### src/rtl/alu_pkg.sv
`default_nettype none
// ============================================================================
// Module      : alu_pkg
// Description : Shared opcode type and opcode encodings for the pipelined ALU.
// Revision    : 1.0 - initial release
// ============================================================================
package alu_pkg;

    typedef logic [3:0] opcode_t;

    localparam opcode_t OP_ADD4    = 4'd0;
    localparam opcode_t OP_SUB     = 4'd1;
    localparam opcode_t OP_AND     = 4'd2;
    localparam opcode_t OP_OR      = 4'd3;
    localparam opcode_t OP_XOR     = 4'd4;
    localparam opcode_t OP_NOT     = 4'd5;
    localparam opcode_t OP_SEL_SUM = 4'd6;
    localparam opcode_t OP_ADD4_R  = 4'd7;
    localparam opcode_t OP_ACC_ADD = 4'd8;
    localparam opcode_t OP_ACC_CLR = 4'd9;

endpackage
`default_nettype wire

### src/rtl/alu_core_comb.sv
`default_nettype none
// ============================================================================
// Module      : alu_core_comb
// Description : Purely combinational ALU datapath. Produces result, carry and
//               the next accumulator value from one operand bundle.
// Revision    : 1.0 - initial release
// ============================================================================
module alu_core_comb
    import alu_pkg::*;
#(
    parameter int WIDTH  = 8,
    parameter int ACC_EN = 1
) (
    input  logic [WIDTH-1:0] a,
    input  logic [WIDTH-1:0] b,
    input  logic [WIDTH-1:0] c,
    input  logic [WIDTH-1:0] d,
    input  logic [3:0]       opcode,
    input  logic             sel,
    input  logic [WIDTH-1:0] acc,
    output logic [WIDTH-1:0] result,
    output logic             carry,
    output logic [WIDTH-1:0] acc_next
);

    logic [WIDTH+1:0] w_sum4;
    logic [WIDTH:0]   w_sel_sum;
    logic [WIDTH:0]   w_acc_sum;

    // Widened adders so the carry-outs are available directly.
    assign w_sum4    = {2'b00, a} + {2'b00, b} + {2'b00, c} + {2'b00, d};
    assign w_sel_sum = sel ? ({1'b0, a} + {1'b0, c}) : ({1'b0, b} + {1'b0, d});
    assign w_acc_sum = {1'b0, acc} + {1'b0, a};

    // Opcode decode; accumulator holds its value for every non-ACC opcode.
    always_comb begin
        result   = '0;
        carry    = 1'b0;
        acc_next = acc;
        case (opcode)
            OP_ADD4, OP_ADD4_R: begin
                result = w_sum4[WIDTH-1:0];
                carry  = |w_sum4[WIDTH+1:WIDTH];
            end
            OP_SUB: begin
                result = a - b;
                carry  = (a < b);
            end
            OP_AND:  result = a & b;
            OP_OR:   result = a | b;
            OP_XOR:  result = a ^ b;
            OP_NOT:  result = ~a;
            OP_SEL_SUM: begin
                result = w_sel_sum[WIDTH-1:0];
                carry  = w_sel_sum[WIDTH];
            end
            OP_ACC_ADD: begin
                if (ACC_EN != 0) begin
                    result   = w_acc_sum[WIDTH-1:0];
                    carry    = w_acc_sum[WIDTH];
                    acc_next = w_acc_sum[WIDTH-1:0];
                end
            end
            OP_ACC_CLR: begin
                if (ACC_EN != 0) begin
                    acc_next = '0;
                end
            end
            default: ;
        endcase
    end

endmodule
`default_nettype wire

### src/rtl/alu_pipe.sv
`default_nettype none
// ============================================================================
// Module      : alu_pipe
// Description : Two-stage pipelined four-operand ALU with valid/ready
//               handshake, full backpressure, flags and accumulator.
// Revision    : 1.0 - initial release
// ============================================================================
module alu_pipe
    import alu_pkg::*;
#(
    parameter int WIDTH  = 8,
    parameter int ACC_EN = 1
) (
    input  logic             clk,
    input  logic             rst,
    input  logic             in_valid,
    output logic             in_ready,
    input  logic [WIDTH-1:0] input_a,
    input  logic [WIDTH-1:0] input_b,
    input  logic [WIDTH-1:0] input_c,
    input  logic [WIDTH-1:0] input_d,
    input  logic [3:0]       opcode,
    input  logic             sel,
    output logic             out_valid,
    input  logic             out_ready,
    output logic [WIDTH-1:0] result,
    output logic             zero_flag,
    output logic             carry_flag,
    output logic [WIDTH-1:0] acc_value
);

    logic             r_s1_valid;
    logic [WIDTH-1:0] r_s1_a;
    logic [WIDTH-1:0] r_s1_b;
    logic [WIDTH-1:0] r_s1_c;
    logic [WIDTH-1:0] r_s1_d;
    logic [3:0]       r_s1_op;
    logic             r_s1_sel;

    logic             r_out_valid;
    logic [WIDTH-1:0] r_result;
    logic             r_carry;
    logic [WIDTH-1:0] r_acc;

    logic             w_adv2;
    logic             w_accept;
    logic [WIDTH-1:0] w_result;
    logic             w_carry;
    logic [WIDTH-1:0] w_acc_next;

    // S1 moves forward whenever the output slot is empty or being drained.
    assign w_adv2   = r_s1_valid && (!r_out_valid || out_ready);
    assign in_ready = !r_s1_valid || w_adv2;
    assign w_accept = in_valid && in_ready;

    alu_core_comb #(
        .WIDTH  (WIDTH),
        .ACC_EN (ACC_EN)
    ) u_core (
        .a        (r_s1_a),
        .b        (r_s1_b),
        .c        (r_s1_c),
        .d        (r_s1_d),
        .opcode   (r_s1_op),
        .sel      (r_s1_sel),
        .acc      (r_acc),
        .result   (w_result),
        .carry    (w_carry),
        .acc_next (w_acc_next)
    );

    // Stage 1: capture the operand bundle on an accepted handshake.
    always_ff @(posedge clk) begin
        if (rst) begin
            r_s1_valid <= 1'b0;
            r_s1_a     <= '0;
            r_s1_b     <= '0;
            r_s1_c     <= '0;
            r_s1_d     <= '0;
            r_s1_op    <= '0;
            r_s1_sel   <= 1'b0;
        end else begin
            if (in_ready) begin
                r_s1_valid <= in_valid;
            end
            if (w_accept) begin
                r_s1_a   <= input_a;
                r_s1_b   <= input_b;
                r_s1_c   <= input_c;
                r_s1_d   <= input_d;
                r_s1_op  <= opcode;
                r_s1_sel <= sel;
            end
        end
    end

    // Stage 2: register the computed bundle; hold it while the consumer stalls.
    always_ff @(posedge clk) begin
        if (rst) begin
            r_out_valid <= 1'b0;
            r_result    <= '0;
            r_carry     <= 1'b0;
        end else if (w_adv2) begin
            r_out_valid <= 1'b1;
            r_result    <= w_result;
            r_carry     <= w_carry;
        end else if (out_ready) begin
            r_out_valid <= 1'b0;
        end
    end

    // Accumulator commits only on the single cycle its op leaves S1.
    always_ff @(posedge clk) begin
        if (rst) begin
            r_acc <= '0;
        end else if (w_adv2) begin
            r_acc <= w_acc_next;
        end
    end

    assign out_valid  = r_out_valid;
    assign result     = r_result;
    assign zero_flag  = (r_result == '0);
    assign carry_flag = r_carry;
    assign acc_value  = r_acc;

endmodule
`default_nettype wire

### config.mk
export PLATFORM = ihp-sg13g2
export DESIGN_NAME = alu_pipe
export DESIGN_NICKNAME = d
export VERILOG_FILES = /design/src/rtl/alu_pkg.sv /design/src/rtl/alu_core_comb.sv /design/src/rtl/alu_pipe.sv
export SDC_FILE = /design/constraint.sdc
export NUM_CORES = 1
export LEC_CHECK = 0
export CAP_MARGIN = 20
export CORE_MARGIN = 20
export CORE_UTILIZATION = 30
export DETAILED_ROUTE_END_ITERATION = 8
export DONT_BUFFER_PORTS = 1
export PLACE_DENSITY = 0.47
export SETUP_SLACK_MARGIN = 0.4
export SLEW_MARGIN = 20
export SYNTH_ARGS = -nofsm -noshare
export SYNTH_HDL_FRONTEND = slang
export SYNTH_SLANG_ARGS = --single-unit
### constraint.sdc
create_clock -name clk -period 2.9 [get_ports clk]
set_clock_uncertainty 0.2 [all_clocks]
set_input_delay 0.29 -clock clk [delete_from_list [all_inputs] [get_ports clk]]
set_output_delay 0.29 -clock clk [all_outputs]
set_load 0.02 [all_outputs]
; ---- After elaboration in Yosys (flattened, before gate mapping)
; Cells that the tools add are included.
[op_classes]
n_addsub = 7
magnitude_cmp = 1
n_eq_ne = 9
mux = 6
bitwise_logic = 4
n_reduce_logical = 13
[op_table]
columns = operator, count
row1 = one-hot mux 8 bit (8 select lines), 1
row2 = adder 8 x 8 -> 9 bit, 4
row3 = adder 10 x 8 -> 10 bit, 2
row4 = "equality test 4 x 3 -> 1 bit, second input constant", 4
row5 = one-hot mux 8 bit (2 select lines), 1
row6 = 2-to-1 mux 9 bit, 1
row7 = AND 8 bit, 1
row8 = "equality test 4 x 2 -> 1 bit, second input constant", 2
row9 = "equality test 4 bit, second input constant", 2
row10 = logical NOT 8 bit, 1
row11 = less-than comparator 8 bit, 1
row12 = NOT 8 bit, 1
row13 = OR 8 bit, 1
row14 = subtractor 8 bit, 1
row15 = XOR 8 bit, 1
row16 = "equality test 4 x 1 -> 1 bit, second input constant", 1
row17 = logical NOT 4 bit, 1
row18 = one-hot mux 1 bit (4 select lines), 1
row19 = nonzero test 2 bit, 2
row20 = OR reduction 2 bit, 2
row21 = logical AND 1 bit, 2
row22 = logical NOT 1 bit, 2
row23 = logical OR 1 bit, 2
row24 = 2-to-1 mux 1 bit, 2
row25 = AND reduction 2 bit, 1
[totals]
ff_bits = 56
input_bits = 41
out_inout_bits = 20
wordCells = 51

; ---- Longest topological paths before layout
; Gate-level depths: netlist of the first run.
[logic_depth]
word_depth = 5
depth_mapped = 15
mapped_depth_nobuf = 11

; ---- Hierarchy
; A second synthesis of the first run with hierarchy kept.
[hier_totals]
cells_unflattened = 832
hier_area_um2 = 10679.0
[by_module_without_submodules]
columns = module, instances, cells_per_inst, area_each_um2, seq_area_each_um2
row1 = alu_core_comb, 1, 581, 5707.5, 0.0
row2 = alu_pipe, 1, 251, 4971.5, 2743.4

; ---- Worst setup path after synthesis of the first run
; Ideal clock, no wire load.
[synth_timing]
kind = reg-to-reg
from = reg r_s1_b[1]
to = reg r_result[5] (netlist: result[5])
setup_time_ps = 122
arrival_time_ps = 1823
required_ps = 2578
path_slack_ps = 755
path_stages_with_launch = 14
n_path_buf = 2
period_less_slack_ps = 2145
cell_sequence = dfrbpq_1 -> buf_8 -> buf_4 -> or2_1 -> a221oi_1 -> nor4_1 -> nor4_2 -> a221oi_1 -> a22oi_1 -> or2_1 -> mux2_1 -> nor4_2 -> nand4_1 -> nand3_1
[synth_via]
elab_chain_cells = 4
word_cells_on_any_way = 7
cone_classes = add/sub (5) / mux (2)
[synth_rtl]
columns = element, line
row1 = from (decl), alu_pipe.sv:34  ; logic [WIDTH-1:0] r_s1_b;
row2 = from (signal assigned), alu_pipe.sv:88  ; r_s1_b <= input_b;
row3 = adder 8 x 8 -> 9 bit, alu_core_comb.sv:31  ; assign w_sum4 = {2'b00, a} + {2'b00, b} + {2'b00, c} + {2'b00, d};
row4 = adder 10 x 8 -> 10 bit (2 in a row), alu_core_comb.sv:31
row5 = one-hot mux 8 bit (8 select lines) (*), alu_core_comb.sv:40  ; case (opcode)
row6 = to (signal assigned), alu_pipe.sv:105  ; r_result <= w_result;
row7 = to (decl), alu_pipe.sv:41  ; logic [WIDTH-1:0] r_result;
; Mark *: on every way between the ends. The rest lies on a longest branch, timed or not.
; A chain may end at the register's enable or synchronous reset.

; ---- Worst setup path in the final report of the first run
[layout_timing]
from = reg r_s1_b[2]
to = reg r_carry (netlist: carry_flag)
[layout_via]
elab_chain_cells = 5
word_cells_on_any_way = 8
cone_classes = add/sub (4) / order compare (1) / mux (2) / reduce/logical (1)
[layout_rtl]
columns = element, line
row1 = adder 8 x 8 -> 9 bit, alu_core_comb.sv:31
row2 = adder 10 x 8 -> 10 bit (2 in a row), alu_core_comb.sv:31
row3 = OR reduction 2 bit, alu_core_comb.sv:43  ; carry = |w_sum4[WIDTH+1:WIDTH];
row4 = one-hot mux 1 bit (4 select lines) (*), alu_core_comb.sv:40
row5 = to (signal assigned), alu_pipe.sv:106  ; r_carry <= w_carry;
row6 = to (decl), alu_pipe.sv:42  ; logic r_carry;
; Marked as above.

==> results of run 1 <==
==> placed cells by master (no fill, tap or decap), types with 29 or more instances in the layout <==
master and count:
nand2_1 126, a21oi_1 92, nor2_1 78, o21ai_1 77, buf_1 70, xnor2_1 66, tiehi 56, dfrbpq_1 55
inv_1 34, nor3_1 29, dlygate4sd3_1 29
==> power breakdown <==
group | switching [mW] | internal, mW
Clock | 0.204 | 0.229
Sequential | 0.0445 | 1.09
Combinational | 0.267 | 0.188
==> layer usage <==
metal | up-vias | wire (um) | share of wire | track usage
Metal2 | 2580 | 12130 | 0.47 | 0.1420
Metal5 | - | 0 | 0 | 0
Metal4 | 0 | 680 | 0.027 | 0.0006025
Metal3 | 99 | 12760 | 0.50 | 0.1199
Metal1 | 3063 | - | - | -
==> logic make-up after synthesis <==
| logic type | after synthesis | share of synthesized area |
|---|---|---|
| compound gates | 235 | 0.2287 |
| xor+xnor | 87 | 0.1225 |
| buf+inv | 121 | 0.08889 |
| flops | 56 | 0.2661 |
| mux | 3 | 0.005280 |
| other cells | 1 | 0.0007040 |
| simple gates | 357 | 0.2878 |
==> area by class of cell <==
type,instances,area (um^2)
fillers,2311,22240
multi-input cells,682,6670
repair buffers,108,1069
inverters,34,185.1
flip-flops and latches,56,2745
tie cells,56,406.4
clock buffers,9,212.3
==> worst max-delay path by stage <==
stage / depth (start not counted) / slack (ps) / from / to
5_1_grt: 14 / 370 / r_s1_a[0] / carry_flag
4_1_cts: 12 / 410 / r_s1_a[2] / carry_flag
2_1_floorplan: 13 / 750 / r_s1_b[1] / result[5]
3_3_place_gp: 12 / 430 / r_s1_a[2] / carry_flag
6_report: 12 / 520 / r_s1_b[2] / carry_flag
3_5_place_dp: 12 / 440 / r_s1_a[2] / carry_flag
==> through the flow <==
stage          std cells    util
5_1_grt              945  0.3366
3_3_place_gp         884  0.3097
6_report             945  0.3366
2_1_floorplan        915       -
4_1_cts              917  0.3277
3_5_place_dp         884  0.3097
==> what timing repair did <==
| item | in CTS | in global routing |
|---|---|---|
| setup buffers | 0 | 19 |
| gates resized for setup | 0 | 13 |
| endpoints found under the hold margin | 40 | 3 |
| hold buffers | 24 | 5 |
| endpoints found under the setup margin | 0 | 5 |
==> registers in the layout, indices dropped and copies added, names as in the netlist, 4 cells and up <==
| register | count |
|---|---|
| acc_value | 8 |
| result | 8 |
| r_s1_c | 8 |
| r_s1_op | 4 |
| r_s1_a | 8 |
| r_s1_d | 8 |
| r_s1_b | 8 |
==> worst register-to-register path, stage by stage, from the launching register on <==
cell      delay [ps]
dfrbpq_1         250
buf_2            160
xnor2_1          170
o21ai_1          160
a21o_1           150
a21o_1           160
a22oi_1          140
o21ai_1          110
o21ai_1          200
a22oi_1          190
or2_1            150
a221oi_1         150
nor2_1            60
==> reports/summary.log, run 1 <==
[run_status] outcome complete, but fails checks
[run_status] failing checks hold timing
[clock_network] maximum count of clock buffers along a single path 2
[sta] transition time at the pin with the least slew margin 501.7 ps
[route] via total after detailed routing 5,742
[route] DR pass1 iterations 4
[synth] synthesized flop and latch total 56
[synth] most numerous cell types in the synthesized netlist nand2_1, a21oi_1, nor2_1
[clock_network] clock tree root driver cell buf_8
[sta] PnR worst setup slack 520.8 ps
[clock_network] count of clock tree sinks 56
[sta] endpoints failing hold 19
[synth] sequential-to-total area share from yosys stat 0.2661
[finish] share of post-route cells with drive strength above 1 0.02751
[sta] fmax 0.4203 GHz
[global_routing] largest net degree at the start of global routing 34
[worst_setup_path] Worst Setup Start Kind flip-flop
[floorplan] total I/O pin count 61
[global_routing] wire length of the first global-routing pass 38,220 um
[synth] Yosys warnings 1
[sta] max-fanout violation count 0
[worst_setup_path] category of the most critical setup path reg2reg
[worst_setup_path] critical path, cell by cell buf_2 -> xnor2_1 -> o21ai_1 -> a21o_1 -> a21o_1 -> a22oi_1 -> o21ai_1 -> o21ai_1 -> a22oi_1 -> or2_1 -> a221oi_1 -> nor2_1
[finish] Post-layout nets 988
[global_routing] vias in the first global route 5,765
[route] detail-routed via count per cell 6.076
[finish] design area 11,290 um^2
[route] post-route antenna net violation count 0
[synth] cell count after synthesis 860
[worst_setup_path] cell depth of the worst flop-to-flop path 12
[worst_setup_path] minimum setup slack among reg-to-reg paths 520 ps
[clock_network] number of buffers inserted during clock tree synthesis 9
[floorplan] TAP cells 0
[sta] post-route clock period utilization 0.8204
[worst_setup_path] required time of the critical path 2760 ps
[sta] summed negative setup slack over all endpoints 0 ps
[pwr] power density of the placed cells 179.6 nW/um^2
[global_routing] number of antenna violations at the first check in global routing 0
[floorplan] Core ar. 33,530 um^2
[sta] max-slew violations 0
[global_routing] global route total overflow 0
[sta] worst hold margin -32.03 ps
[route] initial drt markers 250
[placed_design] quantity of I/O buffers inserted on ports 0
[run] number of max-capacitance violations reported 0
[pwr] Final Total Pwr 2.027 mW
[worst_setup_path] Largest stage delay, worst path 250 ps
[synth] dominant cell by count in the synthesized netlist nand2_1
[global_routing] combined global-route utilization of all metal layers 0.06517
[sta] setup repair after global routing missed its margin false
[placed_design] minimum setup slack after placement 440.1 ps
[finish] Ant. Diodes 0
[sta] final number of setup-violating endpoints 0
[synth] largest area contributor in the synthesized netlist dfrbpq_1
[worst_setup_path] CP Data Arrival Time 2240 ps
[worst_setup_path] CP dominant cell by count o21ai_1
[floorplan] height of the chip 225.4 um
[hold_path] Hold WC Path Type in2reg
[hold_path] number of cells traversed by the worst hold path 1
[synth] Synth cell types 32
[worst_setup_path] count of buffering cells on the critical path with inverters included 1
[synth] top_reg_cell synth dfrbpq_1
[hold_path] Hold EP r_s1_b[5]
[synth] Mapped Avg Cell Area 11.99 um^2
[clock_network] clock transition at the registers of the reported paths 40 ps
[worst_setup_path] Worst path slowest cell dfrbpq_1
[clock_network] source-to-sink clock delay at the later pin of the worst-skew pair 180 ps
[route] post-detailed-route wirelength per cell 27.06 um
[floorplan] x dimension of the die 225.4 um
[worst_setup_path] Worst R2R Start r_s1_b[2]
[route] routed wire length 25,570 um
[hold_path] hold wc startpoint rst
[worst_setup_path] crit-path leading delay family compound AO/OA/AOI/OAI gates
[floorplan] starting density of the core 0.3075
[sta] worst max-slew margin expressed relative to the limit 0.7999
[placed_design] instance area at placement 10,380 um^2
[synth] ranking of synthesized cells by area dfrbpq_1, xnor2_1, nand2_1, a21oi_1, o21ai_1
[worst_setup_path] Setup crit end kind flip-flop
[worst_setup_path] end of the worst register-to-register path carry_flag
[placed_design] placed wire-length estimate after detailed placement 20,230 um
[worst_setup_path] highest net fanout along the worst path 7
[sta] minimum clock period after layout 2379 ps
[pwr] Leakage Power 1416 nW
[placed_design] last weighted congestion value of the routability-driven placer 0.5086
[floorplan] Row Count 48
[synth] area share of the leading cell type in the synthesized netlist 0.2661
[clock_network] clock tree from TritonCTS built
[clock_network] number of H-tree levels 3
[finish] signed area change from the synthesized netlist to the final layout 9.486%
[synth] netlist area before placement 10,310 um^2
[route] number of remaining DRC errors 0
[floorplan] area enclosed by the die boundary 50,790 um^2
[pwr] worst vdd ir 4928 uV
Note: power is estimated with default switching activity, not from simulation.
==> run 2, diff against run 1 <==
==> constraint.sdc (replaced) <==
create_clock -name clk -period 2.2 [get_ports clk]
set_clock_uncertainty 0.2 [all_clocks]
set_input_delay 0.22 -clock clk [delete_from_list [all_inputs] [get_ports clk]]
set_output_delay 0.22 -clock clk [all_outputs]
set_load 0.02 [all_outputs]
==> run 2 against run 1 <==
Net effect: the run ends with fanout limit, setup timing unresolved; sequential share of layout area shrank 2.4 points; count of clock-buffer cells in the layout rose by 7; combinational power is 49% higher; highest routed layer unchanged; flip-flop and latch count unchanged; worst hold slack better by 45 ps; largest power group unchanged; die area stayed put.
==> reports/summary.log, run 2 (synthesized netlist as in run 1, its figures left out) <==
[route] DR pass1 iterations 4
[floorplan] starting density of the core 0.3075
[global_routing] vias in the first global route 6,040
[sta] max-slew violations 0
[worst_setup_path] highest net fanout along the worst path 4
[pwr] Final Total Pwr 2.806 mW
[clock_network] number of buffers inserted during clock tree synthesis 9
[sta] transition time at the pin with the least slew margin 276.2 ps
[clock_network] number of H-tree levels 3
[route] routed wire length 26,050 um
[hold_path] hold wc startpoint rst
[worst_setup_path] category of the most critical setup path reg2reg
[sta] minimum clock period after layout 2204 ps
[finish] Ant. Diodes 0
[run_status] outcome complete, but fails checks
[sta] PnR worst setup slack -4.109 ps
[worst_setup_path] required time of the critical path 2070 ps
[floorplan] Core ar. 33,530 um^2
[placed_design] quantity of I/O buffers inserted on ports 0
[worst_setup_path] CP Data Arrival Time 2080 ps
[route] via total after detailed routing 6,104
[floorplan] Row Count 48
[finish] most frequent cells in the layout buf_1, nand2_1, a21oi_1, o21ai_1, nor2_1
[worst_setup_path] minimum setup slack among reg-to-reg paths -4 ps
[sta] fmax 0.4537 GHz
[placed_design] placed cells 966
[finish] most frequent standard cell in the layout excluding fill and tap cells buf_1
[sta] max-fanout violation count 1
[clock_network] clock tree root driver cell buf_8
[sta] setup repair after global routing missed its margin true
[placed_design] last weighted congestion value of the routability-driven placer 0.5079
[finish] Post-layout nets 1,102
[route] post-detailed-route wirelength per cell 24.43 um
[finish] share of post-route cells with drive strength above 1 0.06285
[run] number of max-capacitance violations reported 0
[global_routing] number of antenna violations at the first check in global routing 0
[sta] endpoints failing hold 0
[worst_setup_path] cell depth of the worst flop-to-flop path 15
[finish] core utilization of the finished layout 0.3740
[global_routing] combined global-route utilization of all metal layers 0.06721
[hold_path] Hold WC Path Type in2reg
[pwr] power density of the placed cells 223.8 nW/um^2
[clock_network] clock tree from TritonCTS built
[worst_setup_path] end of the worst register-to-register path carry_flag
[route] number of remaining DRC errors 0
[floorplan] x dimension of the die 225.4 um
[clock_network] count of clock tree sinks 56
[pwr] Leakage Power 1348 nW
[route] Routed Metal3 length 12,790 um
[floorplan] height of the chip 225.4 um
[finish] signed area change from the synthesized netlist to the final layout 21.65%
[placed_design] placed wire-length estimate after detailed placement 20,660 um
[sta] post-route clock period utilization 1.002
[sta] final number of setup-violating endpoints 1
[global_routing] global route total overflow 0
[global_routing] wire length of the first global-routing pass 39,600 um
[run_status] failing checks fanout limit, setup timing
[clock_network] source-to-sink clock delay at the later pin of the worst-skew pair 190 ps
[global_routing] largest net degree at the start of global routing 57
[route] post-route antenna net violation count 0
[sta] worst max-slew margin expressed relative to the limit 0.8899
[floorplan] TAP cells 0
[placed_design] minimum setup slack after placement -71.90 ps
[floorplan] total I/O pin count 61
[route] length of routed wiring on Metal2 12,650 um
[hold_path] Hold EP result[5]
[route] Metal4 wirelength from detailed routing 607 um
[route] initial drt markers 304
[clock_network] maximum count of clock buffers along a single path 2
[hold_path] number of cells traversed by the worst hold path 3
[pwr] worst vdd ir 9280 uV
[floorplan] area enclosed by the die boundary 50,790 um^2
[worst_setup_path] Worst R2R Start r_s1_a[1]
[worst_setup_path] Worst Setup Start Kind flip-flop
[route] detail-routed via count per cell 5.726
[finish] Final Instance Count excl. Fillers 1,066
[clock_network] clock transition at the registers of the reported paths 40 ps
[worst_setup_path] Setup crit end kind flip-flop
[run 2: cell types whose count changed in the layout (fill, tap and decap cells not counted), sizes merged]
| cell | before | now |
|---|---|---|
| buf | 88 | 195 |
| dlygate4sd3 | 29 | 43 |
[run 2: per-stage QoR]
step	setup TNS [ps]	instance area [um^2]	hold slack (ps)
2_1_floorplan	0	10710	90.71
3_3_place_gp	-106.1	11040	98.12
3_5_place_dp	-114.4	11040	96.64
4_1_cts	0	12150	-120.6
5_1_grt	-781.0	12540	25.27
6_report	-4.109	12540	13.41
[run 2: power breakdown]
group	internal (mW)	switching (mW)
logic	0.305	0.373
clock network	0.338	0.292
registers	1.44	0.0559
[run 2: worst max path at each step]
stage	startpoint	end	slack [ps]	cells past startpoint
2_1_floorplan	r_s1_a[0]	carry_flag	110	13
3_3_place_gp	r_s1_a[2]	result[5]	-80	12
3_5_place_dp	r_s1_b[2]	result[5]	-70	12
4_1_cts	r_s1_a[1]	result[6]	60	15
5_1_grt	r_s1_b[1]	result[5]	-160	16
6_report	r_s1_a[1]	carry_flag	-4	15
[run 2: repair_timing]
item                                    in CTS  in global routing
setup buffers                               34                  6
hold buffers                                30                 14
pin swaps                                   36                 33
resized for setup                           20                 21
cloned                                       0                  0
hold endpoints to repair                    53                 49
endpoints found under the setup margin      10                 20
[run 2: area by class of cell]
type                            instances  area, um^2
Fill cell                            2290       20990
Multi-Input combinational cell        682        6728
Sequential cell                        56        2752
Timing Repair Buffer                  222        2206
Tie cell                               56       406.4
Clock buffer                           16       263.1
Inverter                               34       185.1
[run 2: routing by layer]
metal | up-vias | GRT usage | share of wire
Metal5 | - | 0 | 0
Metal4 | 0 | 0 | 0.023
Metal3 | 89 | 0.1199 | 0.49
Metal2 | 2708 | 0.1519 | 0.49
Metal1 | 3307 | - | -
[run 2: worst max-delay path, stage by stage, from the launching register on]
cell,delay (ps)
dfrbpq_2,220
buf_8,90
xor2_1,130
nor4_2,180
nor4_1,90
or3_1,190
a22oi_1,120
buf_1,100
a22oi_1,80
buf_2,110
o21ai_1,100
a22oi_1,100
buf_1,100
or2_1,110
a221oi_1,140
nor2_1,50
==> run 3, diff against run 2 <==
--- a/config.mk
+++ b/config.mk
@@ -7,10 +7,10 @@
 export LEC_CHECK = 0
 export CAP_MARGIN = 20
 export CORE_MARGIN = 20
-export CORE_UTILIZATION = 30
+export CORE_UTILIZATION = 38
 export DETAILED_ROUTE_END_ITERATION = 8
 export DONT_BUFFER_PORTS = 1
-export PLACE_DENSITY = 0.47
+export PLACE_DENSITY = 0.56
 export SETUP_SLACK_MARGIN = 0.4
 export SLEW_MARGIN = 20
 export SYNTH_ARGS = -nofsm -noshare
==> run 3 against run 2 <==
Net effect: the run still ends with fanout limit, setup timing unresolved; via count is essentially flat; design area shrank 0.91%; critical path depth is the same; non-clock buffer count shrank 17; critical path type unchanged.
==> reports/summary.log, run 3 (synthesized netlist as in run 1, its figures left out) <==
[sta] minimum clock period after layout 2234 ps
[clock_network] number of buffers inserted during clock tree synthesis 9
[hold_path] Hold WC Path Type in2reg
[finish] signed area change from the synthesized netlist to the final layout 20.54%
[route] initial drt markers 309
[hold_path] Hold EP result[5]
[placed_design] placed cells 948
[clock_network] clock tree root driver cell buf_8
[floorplan] starting density of the core 0.3956
[global_routing] largest net degree at the start of global routing 57
[run_status] outcome complete, but fails checks
[finish] most frequent standard cell in the layout excluding fill and tap cells buf_1
[route] via total after detailed routing 6,100
[clock_network] clock transition at the registers of the reported paths 40 ps
[clock_network] clock tree from TritonCTS built
[pwr] power density of the placed cells 223.6 nW/um^2
[placed_design] minimum setup slack after placement 49.19 ps
[finish] share of post-route cells with drive strength above 1 0.05910
[clock_network] source-to-sink clock delay at the later pin of the worst-skew pair 190 ps
[worst_setup_path] Setup crit end kind flip-flop
[route] Routed Metal3 length 11,920 um
[finish] Filler cells 1,633
[sta] worst max-slew margin expressed relative to the limit 0.8655
[worst_setup_path] required time of the critical path 2060 ps
[sta] transition time at the pin with the least slew margin 337.3 ps
[route] routed wire length 24,670 um
[finish] Post-layout nets 1,085
[clock_network] number of H-tree levels 3
[hold_path] hold wc startpoint rst
[route] post-detailed-route wirelength per cell 23.52 um
[route] DR pass1 iterations 5
[sta] worst hold margin 8.806 ps
[sta] fmax 0.4476 GHz
[route] Metal4 wirelength from detailed routing 721 um
[run_status] failing checks fanout limit, setup timing
[worst_setup_path] Worst R2R Start r_s1_b[1]
[finish] Final Instance Count excl. Fillers 1,049
[worst_setup_path] minimum setup slack among reg-to-reg paths -30 ps
[run] number of max-capacitance violations reported 0
[global_routing] combined global-route utilization of all metal layers 0.07712
[worst_setup_path] highest net fanout along the worst path 5
[sta] max-fanout violation count 1
[floorplan] Core ar. 26,060 um^2
[placed_design] instance area at placement 10,880 um^2
[sta] setup repair after global routing missed its margin true
[worst_setup_path] end of the worst register-to-register path result[7]
[floorplan] total I/O pin count 61
[floorplan] Row Count 42
[sta] max-slew violations 0
[route] post-route antenna net violation count 0
[placed_design] placed wire-length estimate after detailed placement 19,490 um
[route] number of remaining DRC errors 0
[finish] Ant. Diodes 0
[global_routing] vias in the first global route 6,019
[sta] PnR worst setup slack -34.10 ps
[floorplan] x dimension of the die 204.7 um
[pwr] Leakage Power 905.0 nW
[placed_design] quantity of I/O buffers inserted on ports 0
[worst_setup_path] cell depth of the worst flop-to-flop path 15
[worst_setup_path] Worst Setup Start Kind flip-flop
[worst_setup_path] category of the most critical setup path reg2reg
[sta] post-route clock period utilization 1.016
[floorplan] height of the chip 204.7 um
[clock_network] maximum count of clock buffers along a single path 2
[floorplan] area enclosed by the die boundary 41,910 um^2
[finish] most frequent cells in the layout buf_1, nand2_1, a21oi_1, o21ai_1, nor2_1
[pwr] Final Total Pwr 2.779 mW
[finish] design area 12,430 um^2
[pwr] worst vdd ir 4976 uV
[worst_setup_path] CP Data Arrival Time 2090 ps
[clock_network] count of clock tree sinks 56
[hold_path] number of cells traversed by the worst hold path 3
[global_routing] number of antenna violations at the first check in global routing 0
[global_routing] global route total overflow 0
[route] length of routed wiring on Metal2 11,960 um
[global_routing] wire length of the first global-routing pass 37,740 um
[floorplan] TAP cells 0
[sta] endpoints failing hold 0
[placed_design] last weighted congestion value of the routability-driven placer 0.5193
[sta] final number of setup-violating endpoints 2
[route] detail-routed via count per cell 5.815
## run 3: worst max path at each step
stage	startpoint	to	cells past startpoint
final	r_s1_b[1]	result[7]	15
after global placement	r_s1_a[0]	result[5]	13
after floorplan	r_s1_a[0]	carry_flag	13
after detailed placement	r_s1_b[1]	result[5]	12
after CTS	r_s1_a[1]	result[6]	14
after global routing	r_s1_a[1]	result[7]	13
## run 3: per-layer routing
| layer | share of wire | GRT usage | up-vias |
|---|---|---|---|
| Metal1 | - | - | 3270 |
| Metal2 | 0.48 | 0.1757 | 2714 |
| Metal3 | 0.48 | 0.1366 | 107 |
| Metal4 | 0.029 | 0 | 9 |
| Metal5 | 0.0027 | 0 | - |
## run 3: through the flow
| step | utilization | setup TNS (ps) |
|---|---|---|
| floorplan | - | 0 |
| global placement | 0.4176 | 0 |
| detailed placement | 0.4176 | 0 |
| CTS | 0.4617 | 0 |
| global route | 0.4768 | -629.2 |
| finish | 0.4768 | -36.50 |
## run 3: area by class of cell
type                       count  area [um^2]  share of cell area
clock buffer                  16        263.1             0.02117
timing repair buffer         205         2088              0.1681
sequential                    56         2754              0.2216
inverter                      34        185.1             0.01489
tie                           56        406.4             0.03271
multi-input combinational    682         6730              0.5415
## run 3: what timing repair did
action	CTS	global route
hold endpoints to repair	53	48
gates resized for setup	23	21
setup buffers	24	16
pin swaps	26	35
hold buffers	37	8
endpoints found under the setup margin	10	13
## run 3: critical path, cell delays in order, from the launching register on
cell	delay (ps)
dfrbpq_2	200
buf_8	80
or2_1	100
a221oi_1	130
buf_2	130
buf_8	80
nor2_2	30
xnor2_1	120
a221oi_1	180
a22oi_1	150
o21ai_1	150
a22oi_1	180
buf_1	110
o21ai_1	130
a22oi_1	80
o21ai_1	50
## run 3: report_power, final
part,switching (mW),internal [mW]
clock,0.274,0.337
combinational,0.371,0.300
sequential,0.0532,1.44
total,0.698,2.08
